`src/rtl/rv32i_pkg.sv`:
```
// Shared RV32I definitions for the execute-issue stage: ALU operation codes,
// major opcodes and funct3/funct7 encodings used by the decoder.
package rv32i_pkg;

  typedef enum logic [3:0] {
    ALU_ADD    = 4'b0000,
    ALU_SUB    = 4'b0001,
    ALU_SLL    = 4'b0010,
    ALU_SLT    = 4'b0011,
    ALU_SLTU   = 4'b0100,
    ALU_XOR    = 4'b0101,
    ALU_SRL    = 4'b0110,
    ALU_SRA    = 4'b0111,
    ALU_OR     = 4'b1000,
    ALU_AND    = 4'b1001,
    ALU_PASS_B = 4'b1111
  } alu_op_e;

  localparam logic [6:0] OPC_OP     = 7'b0110011;
  localparam logic [6:0] OPC_OP_IMM = 7'b0010011;
  localparam logic [6:0] OPC_LUI    = 7'b0110111;
  localparam logic [6:0] OPC_AUIPC  = 7'b0010111;

  localparam logic [2:0] F3_ADD_SUB = 3'b000;
  localparam logic [2:0] F3_SLL     = 3'b001;
  localparam logic [2:0] F3_SLT     = 3'b010;
  localparam logic [2:0] F3_SLTU    = 3'b011;
  localparam logic [2:0] F3_XOR     = 3'b100;
  localparam logic [2:0] F3_SRL_SRA = 3'b101;
  localparam logic [2:0] F3_OR      = 3'b110;
  localparam logic [2:0] F3_AND     = 3'b111;

  localparam logic [6:0] F7_BASE = 7'b0000000;
  localparam logic [6:0] F7_ALT  = 7'b0100000;

endpackage

```
`src/rtl/alu_issue_if.sv`:
```
// ALU operand/control bus. Handshake: a transfer happens on a rising edge where
// out_valid && out_ready; while out_valid && !out_ready the producer holds every field stable.
interface alu_issue_if #(
  parameter int DataWidth    = 32,
  parameter int RegAddrWidth = 5
);
  logic                    out_valid;
  logic                    out_ready;
  logic [DataWidth-1:0]    operand_a;
  logic [DataWidth-1:0]    operand_b;
  logic [3:0]              alu_control;
  logic [RegAddrWidth-1:0] rd_addr;
  logic                    reg_write;
  logic                    illegal;

  modport master (
    output out_valid, operand_a, operand_b, alu_control, rd_addr, reg_write, illegal,
    input  out_ready
  );

  modport slave (
    input  out_valid, operand_a, operand_b, alu_control, rd_addr, reg_write, illegal,
    output out_ready
  );
endinterface

```
`src/rtl/alu_decode.sv`:
```
// Combinational decode of ALU-class RV32I instructions into operands and control.
// Any illegal or malformed encoding yields zero operands, ADD control and no writeback.
module alu_decode
  import rv32i_pkg::*;
#(
  parameter int DataWidth    = 32,
  parameter int RegAddrWidth = 5
) (
  input  logic [31:0]             instr,
  input  logic [DataWidth-1:0]    pc,
  input  logic [DataWidth-1:0]    rs1_data,
  input  logic [DataWidth-1:0]    rs2_data,
  output logic [DataWidth-1:0]    operand_a,
  output logic [DataWidth-1:0]    operand_b,
  output alu_op_e                 alu_control,
  output logic [RegAddrWidth-1:0] rd_addr,
  output logic                    reg_write,
  output logic                    illegal
);

  logic [6:0]           opcode;
  logic [2:0]           funct3;
  logic [6:0]           funct7;
  logic [DataWidth-1:0] imm_i;
  logic [DataWidth-1:0] imm_u;
  logic [DataWidth-1:0] shamt_imm;
  logic [DataWidth-1:0] shamt_reg;

  assign opcode    = instr[6:0];
  assign funct3    = instr[14:12];
  assign funct7    = instr[31:25];
  assign rd_addr   = instr[11:7];
  assign imm_i     = {{20{instr[31]}}, instr[31:20]};
  assign imm_u     = {instr[31:12], 12'b0};
  assign shamt_imm = {27'b0, instr[24:20]};
  assign shamt_reg = {27'b0, rs2_data[4:0]};

  always_comb begin
    operand_a   = '0;
    operand_b   = '0;
    alu_control = ALU_ADD;
    illegal     = 1'b0;
    case (opcode)
      OPC_OP: begin
        operand_a = rs1_data;
        operand_b = rs2_data;
        // funct7 ALT is only meaningful for sub and sra
        if (funct7 != F7_BASE &&
            !(funct7 == F7_ALT && (funct3 == F3_ADD_SUB || funct3 == F3_SRL_SRA))) begin
          illegal = 1'b1;
        end
        case (funct3)
          F3_ADD_SUB: alu_control = (funct7 == F7_ALT) ? ALU_SUB : ALU_ADD;
          F3_SLL: begin
            alu_control = ALU_SLL;
            operand_b   = shamt_reg;
          end
          F3_SLT:     alu_control = ALU_SLT;
          F3_SLTU:    alu_control = ALU_SLTU;
          F3_XOR:     alu_control = ALU_XOR;
          F3_SRL_SRA: begin
            alu_control = (funct7 == F7_ALT) ? ALU_SRA : ALU_SRL;
            operand_b   = shamt_reg;
          end
          F3_OR:      alu_control = ALU_OR;
          default:    alu_control = ALU_AND;
        endcase
      end
      OPC_OP_IMM: begin
        operand_a = rs1_data;
        operand_b = imm_i;
        case (funct3)
          F3_ADD_SUB: alu_control = ALU_ADD;
          F3_SLL: begin
            alu_control = ALU_SLL;
            operand_b   = shamt_imm;
            illegal     = (funct7 != F7_BASE);
          end
          F3_SLT:     alu_control = ALU_SLT;
          F3_SLTU:    alu_control = ALU_SLTU;
          F3_XOR:     alu_control = ALU_XOR;
          F3_SRL_SRA: begin
            alu_control = (funct7 == F7_ALT) ? ALU_SRA : ALU_SRL;
            operand_b   = shamt_imm;
            illegal     = (funct7 != F7_BASE) && (funct7 != F7_ALT);
          end
          F3_OR:      alu_control = ALU_OR;
          default:    alu_control = ALU_AND;
        endcase
      end
      OPC_LUI: begin
        operand_b   = imm_u;
        alu_control = ALU_PASS_B;
      end
      OPC_AUIPC: begin
        operand_a = pc;
        operand_b = imm_u;
      end
      default: illegal = 1'b1;
    endcase
    if (illegal) begin
      operand_a   = '0;
      operand_b   = '0;
      alu_control = ALU_ADD;
    end
  end

  assign reg_write = !illegal && (rd_addr != '0);

endmodule

```
`src/rtl/alu_issue.sv`:
```
// Execute-issue stage: one pipeline register between the register-file read and the ALU,
// with valid/ready backpressure and flush. Decode lives in alu_decode.
module alu_issue
  import rv32i_pkg::*;
#(
  parameter int DataWidth    = 32,
  parameter int RegAddrWidth = 5
) (
  input  logic                 clk,
  input  logic                 rst,
  input  logic                 flush,
  input  logic                 in_valid,
  output logic                 in_ready,
  input  logic [31:0]          instr,
  input  logic [DataWidth-1:0] pc,
  input  logic [DataWidth-1:0] rs1_data,
  input  logic [DataWidth-1:0] rs2_data,
  alu_issue_if.master          alu_if
);

  logic [DataWidth-1:0]    dec_a;
  logic [DataWidth-1:0]    dec_b;
  alu_op_e                 dec_ctrl;
  logic [RegAddrWidth-1:0] dec_rd;
  logic                    dec_rw;
  logic                    dec_ill;

  alu_decode #(
    .DataWidth   (DataWidth),
    .RegAddrWidth(RegAddrWidth)
  ) u_decode (
    .instr      (instr),
    .pc         (pc),
    .rs1_data   (rs1_data),
    .rs2_data   (rs2_data),
    .operand_a  (dec_a),
    .operand_b  (dec_b),
    .alu_control(dec_ctrl),
    .rd_addr    (dec_rd),
    .reg_write  (dec_rw),
    .illegal    (dec_ill)
  );

  logic                    out_valid_q,   out_valid_d;
  logic [DataWidth-1:0]    operand_a_q,   operand_a_d;
  logic [DataWidth-1:0]    operand_b_q,   operand_b_d;
  logic [3:0]              alu_control_q, alu_control_d;
  logic [RegAddrWidth-1:0] rd_addr_q,     rd_addr_d;
  logic                    reg_write_q,   reg_write_d;
  logic                    illegal_q,     illegal_d;
  logic                    accept;

  // in_ready depends only on registered state and out_ready, never on in_valid
  assign in_ready = !out_valid_q || alu_if.out_ready;
  assign accept   = in_valid && in_ready && !flush;

  always_comb begin
    out_valid_d   = out_valid_q;
    operand_a_d   = operand_a_q;
    operand_b_d   = operand_b_q;
    alu_control_d = alu_control_q;
    rd_addr_d     = rd_addr_q;
    reg_write_d   = reg_write_q;
    illegal_d     = illegal_q;
    if (flush) begin
      out_valid_d = 1'b0;
    end else if (accept) begin
      out_valid_d   = 1'b1;
      operand_a_d   = dec_a;
      operand_b_d   = dec_b;
      alu_control_d = dec_ctrl;
      rd_addr_d     = dec_rd;
      reg_write_d   = dec_rw;
      illegal_d     = dec_ill;
    end else if (alu_if.out_ready) begin
      out_valid_d = 1'b0;
    end
  end

  always_ff @(posedge clk) begin
    if (rst) begin
      out_valid_q   <= 1'b0;
      operand_a_q   <= '0;
      operand_b_q   <= '0;
      alu_control_q <= '0;
      rd_addr_q     <= '0;
      reg_write_q   <= 1'b0;
      illegal_q     <= 1'b0;
    end else begin
      out_valid_q   <= out_valid_d;
      operand_a_q   <= operand_a_d;
      operand_b_q   <= operand_b_d;
      alu_control_q <= alu_control_d;
      rd_addr_q     <= rd_addr_d;
      reg_write_q   <= reg_write_d;
      illegal_q     <= illegal_d;
    end
  end

  assign alu_if.out_valid   = out_valid_q;
  assign alu_if.operand_a   = operand_a_q;
  assign alu_if.operand_b   = operand_b_q;
  assign alu_if.alu_control = alu_control_q;
  assign alu_if.rd_addr     = rd_addr_q;
  assign alu_if.reg_write   = reg_write_q;
  assign alu_if.illegal     = illegal_q;

endmodule

```
`src/flat_wrapper.sv`:
```
// flat-port wrapper written by rule: the top's interface ports become plain ports
module alu_issue_flat import rv32i_pkg::*;
#(
  parameter int DataWidth    = 32,
  parameter int RegAddrWidth = 5
)
  (clk, rst, flush, in_valid, in_ready, instr, pc, rs1_data, rs2_data, alu_if_out_valid, alu_if_operand_a, alu_if_operand_b, alu_if_alu_control, alu_if_rd_addr, alu_if_reg_write, alu_if_illegal, alu_if_out_ready);
  alu_issue_if #(.DataWidth(DataWidth), .RegAddrWidth(RegAddrWidth)) alu_if_i ();
  input  logic clk;
  input  logic rst;
  input  logic flush;
  input  logic in_valid;
  output logic in_ready;
  input  logic [31:0] instr;
  input  logic [DataWidth-1:0] pc;
  input  logic [DataWidth-1:0] rs1_data;
  input  logic [DataWidth-1:0] rs2_data;
  output wire logic [$bits(alu_if_i.out_valid)-1:0] alu_if_out_valid;
  output wire logic [$bits(alu_if_i.operand_a)-1:0] alu_if_operand_a;
  output wire logic [$bits(alu_if_i.operand_b)-1:0] alu_if_operand_b;
  output wire logic [$bits(alu_if_i.alu_control)-1:0] alu_if_alu_control;
  output wire logic [$bits(alu_if_i.rd_addr)-1:0] alu_if_rd_addr;
  output wire logic [$bits(alu_if_i.reg_write)-1:0] alu_if_reg_write;
  output wire logic [$bits(alu_if_i.illegal)-1:0] alu_if_illegal;
  input wire logic [$bits(alu_if_i.out_ready)-1:0] alu_if_out_ready;
  assign alu_if_out_valid = alu_if_i.out_valid;
  assign alu_if_operand_a = alu_if_i.operand_a;
  assign alu_if_operand_b = alu_if_i.operand_b;
  assign alu_if_alu_control = alu_if_i.alu_control;
  assign alu_if_rd_addr = alu_if_i.rd_addr;
  assign alu_if_reg_write = alu_if_i.reg_write;
  assign alu_if_illegal = alu_if_i.illegal;
  assign alu_if_i.out_ready = alu_if_out_ready;
  alu_issue #(.DataWidth(DataWidth), .RegAddrWidth(RegAddrWidth)) u_core (.clk(clk), .rst(rst), .flush(flush), .in_valid(in_valid), .in_ready(in_ready), .instr(instr), .pc(pc), .rs1_data(rs1_data), .rs2_data(rs2_data), .alu_if(alu_if_i));
endmodule
```
`config.mk`:
```
export PLATFORM = asap7
export DESIGN_NAME = alu_issue_flat
export DESIGN_NICKNAME = d
export VERILOG_FILES = /design/src/rtl/rv32i_pkg.sv /design/src/rtl/alu_issue_if.sv /design/src/rtl/alu_decode.sv /design/src/rtl/alu_issue.sv /design/src/flat_wrapper.sv
export SDC_FILE = /design/constraint.sdc
export NUM_CORES = 1
export LEC_CHECK = 0
export ABC_AREA = 0
export CORE_MARGIN = 1
export CORE_UTILIZATION = 30
export CORNER = BC
export CTS_BUF_LIST = BUFx8_ASAP7_75t_R
export CTS_CLUSTER_DIAMETER = 50
export DETAILED_ROUTE_END_ITERATION = 12
export DONT_BUFFER_PORTS = 1
export SLEW_MARGIN = 20
export SYNTH_ARGS = -nofsm -noshare
export SYNTH_HDL_FRONTEND = slang
export SYNTH_HIERARCHICAL = 1
export SYNTH_MINIMUM_KEEP_SIZE = 0
export SYNTH_SLANG_ARGS = --single-unit
```
`constraint.sdc`:
```
# times in ps, capacitances in fF
create_clock -name clk -period 460 [get_ports clk]
set_input_delay 46 -clock clk [delete_from_list [all_inputs] [get_ports clk]]
set_output_delay 46 -clock clk [all_outputs]
set_load 0.5 [all_outputs]
```
After elaboration in Yosys (flattened, before gate mapping):

Index checks and enable logic that the tools add are counted.

* memories kept: 0
* latch bits: 0
* output and inout bits: 77
* memory bits (read-only): 0
* input bits: 133
* word-level logic and storage cells: 58
* RAM bits: 0
* register bits: 76

* reduce and logical (&&, ||, !) cells: 21
* add/sub/neg operators: 0
* shift-type cells: 0
* multiplexer cells: 17
* div/mod/pow operators: 0
* bitwise operators: 1
* multipliers: 0
* $lt $le $gt $ge: 0
* equal/unequal tests: 12

Operators by type and width (number)
* $mux 32: 4
* $pmux 32 s3: 1
* $pmux 32 s2: 1
* $pmux 4 s7: 2
* $eq 7x6->1 const B: 3
* $eq 7x5->1 const B: 2
* $pmux 4 s3: 1
* $eq 3x3->1 const B: 3
* $reduce_or 2->1: 4
* $ne 7x6->1 const B: 1
* $reduce_bool 7->1: 1
* $eq 3x2->1 const B: 2
* $logic_and 1x1->1: 6
* $mux 1: 5
* $reduce_bool 5->1: 1
* $logic_not 1->1: 4
* $mux 4: 1
* $eq 3x1->1 const B: 1
* $logic_not 3->1: 1
* $pmux 1 s3: 1
* $logic_or 1x1->1: 2
* $pmux 1 s2: 1
* $reduce_and 2->1: 1
* $reduce_bool 2->1: 1
* $not 1->1: 1

Depth between registers and ports, before layout:

Gate-level depths: netlist (run 1).

* depth in word-level cells: 9
* mapped depth: 10
* gate-level depth less buffers: 8

Hierarchy:

Netlist (run 1), hierarchy kept.

By module, submodules not included
* alu_issue: sequential area each 22.162 µm², times used 1, cells an instance 351, area an instance 46.481 µm²
* alu_decode: sequential area each 0.000 µm², times used 1, cells an instance 210, area an instance 20.266 µm²

Worst setup path before layout (run 1):

No wires, ideal clock.

* path type: in2reg
* start point: input port instr[5]
* end point: register u_core.operand_a_q[21] (netlist: u_core/alu_if.operand_a[21])
* path buffers: 2
* arrival time: 210.0 ps
* stages: 10
* setup time: 14.6 ps
* data required time: 445.4 ps
* setup slack: 235.4 ps
* cells stage by stage: BUFx3 -> INVx1 -> OR4x1 -> AO31x2 -> AOI21x1 -> BUFx2 -> AND2x2 -> INVx1 -> OR5x1 -> OAI21x1

* cells in the longest elaborated chain, start to end: 4
* elaborated cells on any way between the ends: 9
* those cells by class: eq/ne: 4; mux: 3; reduce/logical: 2

RTL lines
* start, declared: line flat_wrapper.sv:14 `input logic [31:0] instr;`
* $eq 7x5->1 or $eq 7x6->1 (tied branches): line alu_decode.sv:43 `case (opcode)`
* $reduce_or 2->1 (no line)
* $pmux 1 s3 or $pmux 32 s2 (tied branches): line alu_decode.sv:43
* $mux 32 (*): line alu_decode.sv:101 `if (illegal) begin`
* via u_core.dec_a[21]: line alu_issue.sv:21 `logic [DataWidth-1:0] dec_a;`
* end signal, assigned: line alu_issue.sv:91 `operand_a_q <= operand_a_d;`
* end, declared: line alu_issue.sv:45 `logic [DataWidth-1:0] operand_a_q, operand_a_d;`

The timed path passes the listed nets; every way through them passes the cells marked *.
A chain may end at the register's enable or synchronous reset.

Worst setup path in the final report (run 1):

* start point: input port instr[6]
* end point: register u_core.alu_control_q[2] (netlist: u_core/alu_if.alu_control[2])

* cells in the longest elaborated chain, start to end: 4
* elaborated cells on any way between the ends: 8
* those cells by class: eq/ne: 4; mux: 3; reduce/logical: 1

RTL lines
* $eq 7x5->1 or $eq 7x6->1 (tied branches): line alu_decode.sv:43
* $reduce_or 2->1 (no line)
* $pmux 1 s3: line alu_decode.sv:43
* $mux 4 (*): line alu_decode.sv:101
* via u_core.dec_ctrl[2]: line alu_issue.sv:23 `alu_op_e dec_ctrl;`
* end signal, assigned: line alu_issue.sv:93 `alu_control_q <= alu_control_d;`
* end, declared: line alu_issue.sv:47 `logic [3:0] alu_control_q, alu_control_d;`

Marked as above.

==> results of run 1 <==
-- layer usage --
layer	part of all wire (%)	track usage [%]
M2	36	16.8
M3	43	14.4
M4	14	5.00
M5	7.0	2.93
M6	0	0
M7	0	0
-- final cells by class --
cell class,count,area share (%)
clock buffers,10,2.64
inverters,89,5.93
well taps,108,4.74
repair buffers,6,0.791
multi-input cells,324,52.0
clock inverters,5,0.505
flip-flops and latches,76,33.4
-- cells in the final DEF (no fill, tap or decap) --
master | netlist | routed
AO21x1 | 11 | 11
OA21x2 | 25 | 25
OR5x1 | 1 | 1
AND3x4 | 1 | 1
INVx3 | 1 | 2
BUFx8 | 0 | 10
AOI21x1 | 2 | 2
AO32x1 | 37 | 37
OAI21x1 | 2 | 2
NAND2x1 | 2 | 2
OR3x1 | 4 | 4
INVx1 | 87 | 87
OR4x1 | 77 | 77
AND2x2 | 47 | 47
OR2x2 | 2 | 2
OA211x2 | 75 | 75
AO22x1 | 20 | 20
NOR2x2 | 1 | 1
AND3x1 | 10 | 10
INVx2 | 1 | 4
NOR2x1 | 2 | 2
AND4x1 | 2 | 2
AO31x2 | 1 | 1
DFFHQNx1 | 76 | 76
INVx4 | 0 | 1
BUFx3 | 3 | 6
AND5x1 | 2 | 2
-- metrics by stage --
stage          std cells  power (mW)  cell area (µm²)
6_report             618       0.544             66.4
5_1_grt              618       0.559             66.4
4_1_cts              618       0.546             66.4
3_5_place_dp         603       0.353             64.3
3_3_place_gp         603       0.352             64.3
2_1_floorplan        561       0.355             66.7
-- state kept, by name (all words and copies together) (netlist names) --
register and flops:
u_core/alu_if.reg_write 1, u_core/alu_if.alu_control 4, u_core/alu_if.rd_addr 5, u_core/alu_if.operand_a 32, u_core/alu_if.illegal 1, u_core/alu_if.out_valid 1, u_core/alu_if.operand_b 32
-- worst max-delay path, cell delays in order --
cell and delay, ps:
NOR2x1 9, AND5x1 118, AND2x2 38, AO21x1 13, AND2x2 15, OR4x1 10, OA211x2 20
-- power breakdown --
group | internal [mW] | switching [mW]
clock | 0.103 | 0.0960
combinational | 0.0357 | 0.0373
sequential | 0.268 | 0.00431
-- cell families after synthesis --
| family | share of synthesized area [%] |
|---|---|
| DFF | 33.2 |
| buffers and inverters | 15.1 |
| AOI/OAI and AO/OA | 29.8 |
| and+or+nand+nor | 21.9 |
-- final timing paths --
kind	from	end	cells after the start
setup / recovery	instr[6]	u_core/alu_if.alu_control[2]	7
hold / removal	rst	u_core/alu_if.operand_a[21]	2
setup reg to reg	u_core/alu_if.out_valid	u_core/alu_if.alu_control[3]	4
hold reg to reg	u_core/alu_if.operand_a[21]	u_core/alu_if.operand_a[21]	2
==> impl_metrics.yaml, run 1 <==
run_status:
  outcome: "finished clean"
route:
  wl_m4_um: 282
  post_drt_via_cell_ratio: 8.71
  num_vias: 5385
  wirelength_um: 1960
  antenna_left: 0
  m2_length_um: 699
  wl_per_cell_um: 3.18
  drtIter0Drc: 125
  first_pass_iters: 4
  wl_m3_um: 844
  drc: 0
floorplanning:
  initial_core_util_pct: 30.8
  die_x_um: 16.9
  io-pin-count: 210
  die_area_um2: 286
  die_h_um: 16.9
  rows: 54
  core_um2: 217
pwr:
  power_density_nw_per_um2: 8200
  power.leakage_nw: 43.1
  ir_worst_vdd_mv: 1.55
cts:
  cts.reportedPaths.clkPinSlew_ps: 12
  clock_path_buffers: 2
  insertion_delay_ps: 41
  cts_buffers: 9
  cts.sinks: 76
  cts_resized: 0
  cts_root_buffer: "BUFx8"
  hold_buffers: 0
  htree_levels: 3
  cts_tree: "built"
  postCtsSetupBuffers: 0
final_layout:
  finalCoreUtilization_pct: 30.7
  synthToLayoutAreaGrowth_pct: -0.546
  drive_above_1_share_pct: 34.3
  antenna_cells: 0
  seq_area_um2: 22.2
  fillers: 1003
  fin_nets: 639
  multi_input_area_um2: 34.5
job:
  cap_viol_max_count: 0
synthesis:
  ys.flop_type: "DFFHQNx1"
  synth_top_cell_area_share_pct: 33.2
  synth_top_cells_by_area: "DFFHQNx1 33%, OA211x2 13%, OR4x1 12%"
  ys_ff_latch: 76
  synth_top_cell_by_area: "DFFHQNx1"
  syn-num-nets: 694
  yosys-top-cells-count: "87 x INVx1, 77 x OR4x1, 76 x DFFHQNx1, 75 x OA211x2, 58 x BUFx2"
  yosysWarnings: 34
  ys_seq_area_share_pct: 33.2
  synth_cell_types: 29
  avgSynthCellArea_um2: 0.119
  async_flop_share_pct: 0
  syn-cell-area_um2: 66.7
  synth_most_common_cell: "INVx1"
  synthCells: 561
timing:
  setup_violations: 0
  worst_pin_slew_ps: 267
  rsz0062_at_grt: "no"
  hold_viol: 0
  min_period_ps: 248
  tns_ps: 0
  fmax_mhz: 4030
  period_share_pct: 54.0
  finClkSkew_ps: 2.50
  fin_hold_ws_ps: 11.1
  relSlewSlack_pct: 16.4
  fin_ws_ps: 212
  finalMaxSlewViolations: 0
global_route:
  grt_pass1_vias: 4929
  grt_max_degree: 77
  grt_use_total_pct: 7.94
  grt_overflow: 0
  grt_first_pass_wirelength_um: 2810
setup_path:
  arrival_ps: 280
  r2r_slack_ps: 224
  endpoint_kind: "register"
  crit_path_start_kind: "primary input"
  crit_path_max_fanout: 53
  crit_type: "in2reg"
  crit_required_ps: 491
min_path:
  hold_path_class: "in2reg"
place:
  place_hpwl_um: 1360
  place_congestion: 0.546
  io_buffers: 0
  place_ws_ps: 168
(Power assumes the default switching activity.)
==> run 2, diff against run 1 <==
--- a/config.mk
+++ b/config.mk
@@ -5,7 +5,7 @@
 export SDC_FILE = /design/constraint.sdc
 export NUM_CORES = 1
 export LEC_CHECK = 0
-export ABC_AREA = 0
+export ABC_AREA = 1
 export CORE_MARGIN = 1
 export CORE_UTILIZATION = 30
 export CORNER = BC
==> constraint.sdc (replaced) <==
# times in ps, capacitances in fF
create_clock -name clk -period 250 [get_ports clk]
set_input_delay 25 -clock clk [delete_from_list [all_inputs] [get_ports clk]]
set_output_delay 25 -clock clk [all_outputs]
set_load 0.5 [all_outputs]
==> run 2 against run 1 <==
Effect of this change: power rose by 76%; core utilization is 1.2 points higher; sequential share of layout area fell by 9.6 points; register-to-register slack got worse by 150 ps; non-clock buffer count is 41 higher; critical path depth shrank 4; global-route usage is 0.70 points lower; sequential power increased by 69%; final cell count increased by 37%; count of clock-buffer cells in the layout unchanged; critical path type is now reg2out.
==> impl_metrics.yaml, run 2 <==
pwr:
  seq_power_share_pct: 48.2
  power_density_nw_per_um2: 10300
  ir_worst_vdd_mv: 3.70
  comb_power_share_pct: 11.9
  switching_share_pct: 28.7
  power.leakage_nw: 57.8
  clockPowerShare_pct: 39.9
  p_sw_mw: 0.276
  p_int_mw: 0.683
synthesis:
  synth_most_common_cell: "AOI21x1"
  syn-num-nets: 863
  synth_comb_area_leader: "compound AO/OA/AOI/OAI gates"
  synth_compound_area_share_pct: 31.2
  avgSynthCellArea_um2: 0.123
  yosysWarnings: 34
  ys_seq_area_share_pct: 24.7
  ys_ff_latch: 76
  synth_top_cell_area_share_pct: 24.7
  synth_top_cells_by_area: "DFFHQNx1 25%, AOI21x1 18%, NAND3x1 14%"
  ys.flop_type: "DFFHQNx1"
  yosys-top-cells-count: "138 x AOI21x1, 101 x INVx1, 94 x NAND2x1, 81 x OAI21x1, 77 x NAND3x1"
  synth_top_cell_by_area: "DFFHQNx1"
  async_flop_share_pct: 0
  syn-cell-area_um2: 89.7
  synthXorXnorAreaFrac_pct: 0
  synth_cell_types: 24
  synth_fa_ha_area_share_pct: 0
  synthCells: 730
  synth_simple_gate_area_share_pct: 30.6
cts:
  clock_path_buffers: 2
  htree_levels: 3
  cts_root_buffer: "BUFx8"
  cts_buffers: 9
  cts_tree: "built"
  cts.reportedPaths.clkPinSlew_ps: 13
  cts.sinks: 76
  insertion_delay_ps: 42
route:
  m2_length_um: 810
  wl_m4_um: 287
  wl_m3_um: 976
  drc: 0
  post_drt_via_cell_ratio: 7.02
  first_pass_iters: 4
  wl_per_cell_um: 2.60
  drtIter0Drc: 104
  wirelength_um: 2210
  num_vias: 5959
  antenna_left: 0
timing:
  rsz0062_at_grt: "no"
  period_share_pct: 83.4
  fmax_mhz: 4800
  finalMaxSlewViolations: 0
  finClkSkew_ps: 1.94
  relSlewSlack_pct: 16.0
  tns_ps: 0
  setup_violations: 0
  fin_ws_ps: 41.6
  min_period_ps: 208
  worst_pin_slew_ps: 269
  hold_viol: 0
final_layout:
  final_common_cell: "AOI21x1"
  synthToLayoutAreaGrowth_pct: 4.05
  layout_common_cells: "138 x AOI21x1, 101 x INVx1, 93 x NAND2x1"
  antenna_cells: 0
  drive_above_1_share_pct: 15.5
  fin_nets: 851
  finalCoreUtilization_pct: 31.8
place:
  io_buffers: 0
  place_ws_ps: 47.0
  place_congestion: 0.556
  place_hpwl_um: 1700
setup_path:
  crit_required_ps: 225
  crit_type: "reg2out"
  crit_path_max_fanout: 20
  arrival_ps: 183
  crit_path_start_kind: "register"
  endpoint_kind: "output pin"
global_route:
  grt_use_total_pct: 7.24
  grt_first_pass_wirelength_um: 3250
  grt_max_degree: 77
  grt_pass1_vias: 5515
  grt_overflow: 0
run_status:
  outcome: "finished clean"
floorplanning:
  rows: 63
  die_h_um: 19.3
  die_area_um2: 372
  die_x_um: 19.3
  core_um2: 293
  io-pin-count: 210
  initial_core_util_pct: 30.6
job:
  cap_viol_max_count: 0
min_path:
  hold_path_class: "in2reg"
## run 2: through the flow
stage | hold WS [ps] | power, mW | cell area, µm² | std cells
after floorplan | 26.0 | 0.582 | 89.7 | 730
after global placement | 25.6 | 0.574 | 90.0 | 820
after detailed placement | 25.8 | 0.574 | 90.0 | 820
after CTS | 0.0878 | 0.967 | 93.2 | 847
after global routing | 0.217 | 0.985 | 93.3 | 849
final | 2.18 | 0.959 | 93.3 | 849
## run 2: logic make-up after synthesis
family / count (synthesis)
flops: 76
compound gates: 243
simple gates: 236
buf+inv: 175
## run 2: power groups by stage
stage	Combinational (mW)	Clock, mW	Sequential [mW]
after global routing	0.120	0.403	0.461
final	0.114	0.383	0.462
after detailed placement	0.0969	0	0.477
after global placement	0.0968	0	0.477
after CTS	0.115	0.390	0.462
after floorplan	0.105	0	0.477
## run 2: metal layers
metal / up-vias / part of all wire (%) / global-route usage (%)
M1: 2341 / - / -
M2: 3127 / 37 / 15.3
M3: 376 / 44 / 13.3
M4: 115 / 13 / 4.53
M5: 0 / 6.0 / 2.59
M6: 0 / 0 / 0
M7: - / 0 / 0
## run 2: cell type report
class                           count  area, µm²
Clock buffer                       10       1.75
Clock inverter                      6      0.467
Fill cell                        1351        200
Inverter                          105       4.69
Multi-Input combinational cell    479       55.5
Sequential cell                    76       22.2
Tap cell                          126       3.67
Timing Repair Buffer               47       5.02
## run 2: critical path: stages (launching register included)
cell and delay [ps]:
DFFHQNx1 44, NOR2x2 17, INVx3 34, BUFx6f 31
## run 2: repair_timing
| action | CTS | global route |
|---|---|---|
| hold endpoints to repair | 76 | 2 |
| setup buffers | 0 | 0 |
| hold buffers | 11 | 2 |
## run 2: worst paths after layout
check	from	to	slack, ps	depth (start not counted)
max reg2reg	u_core/alu_if.out_valid	u_core/alu_if.rd_addr[4]	71	6
max	u_core/alu_if.out_valid	in_ready	42	3
min reg2reg	u_core/alu_if.operand_b[25]	u_core/alu_if.operand_b[25]	45	3
min	instr[9]	u_core/alu_if.rd_addr[2]	2	3
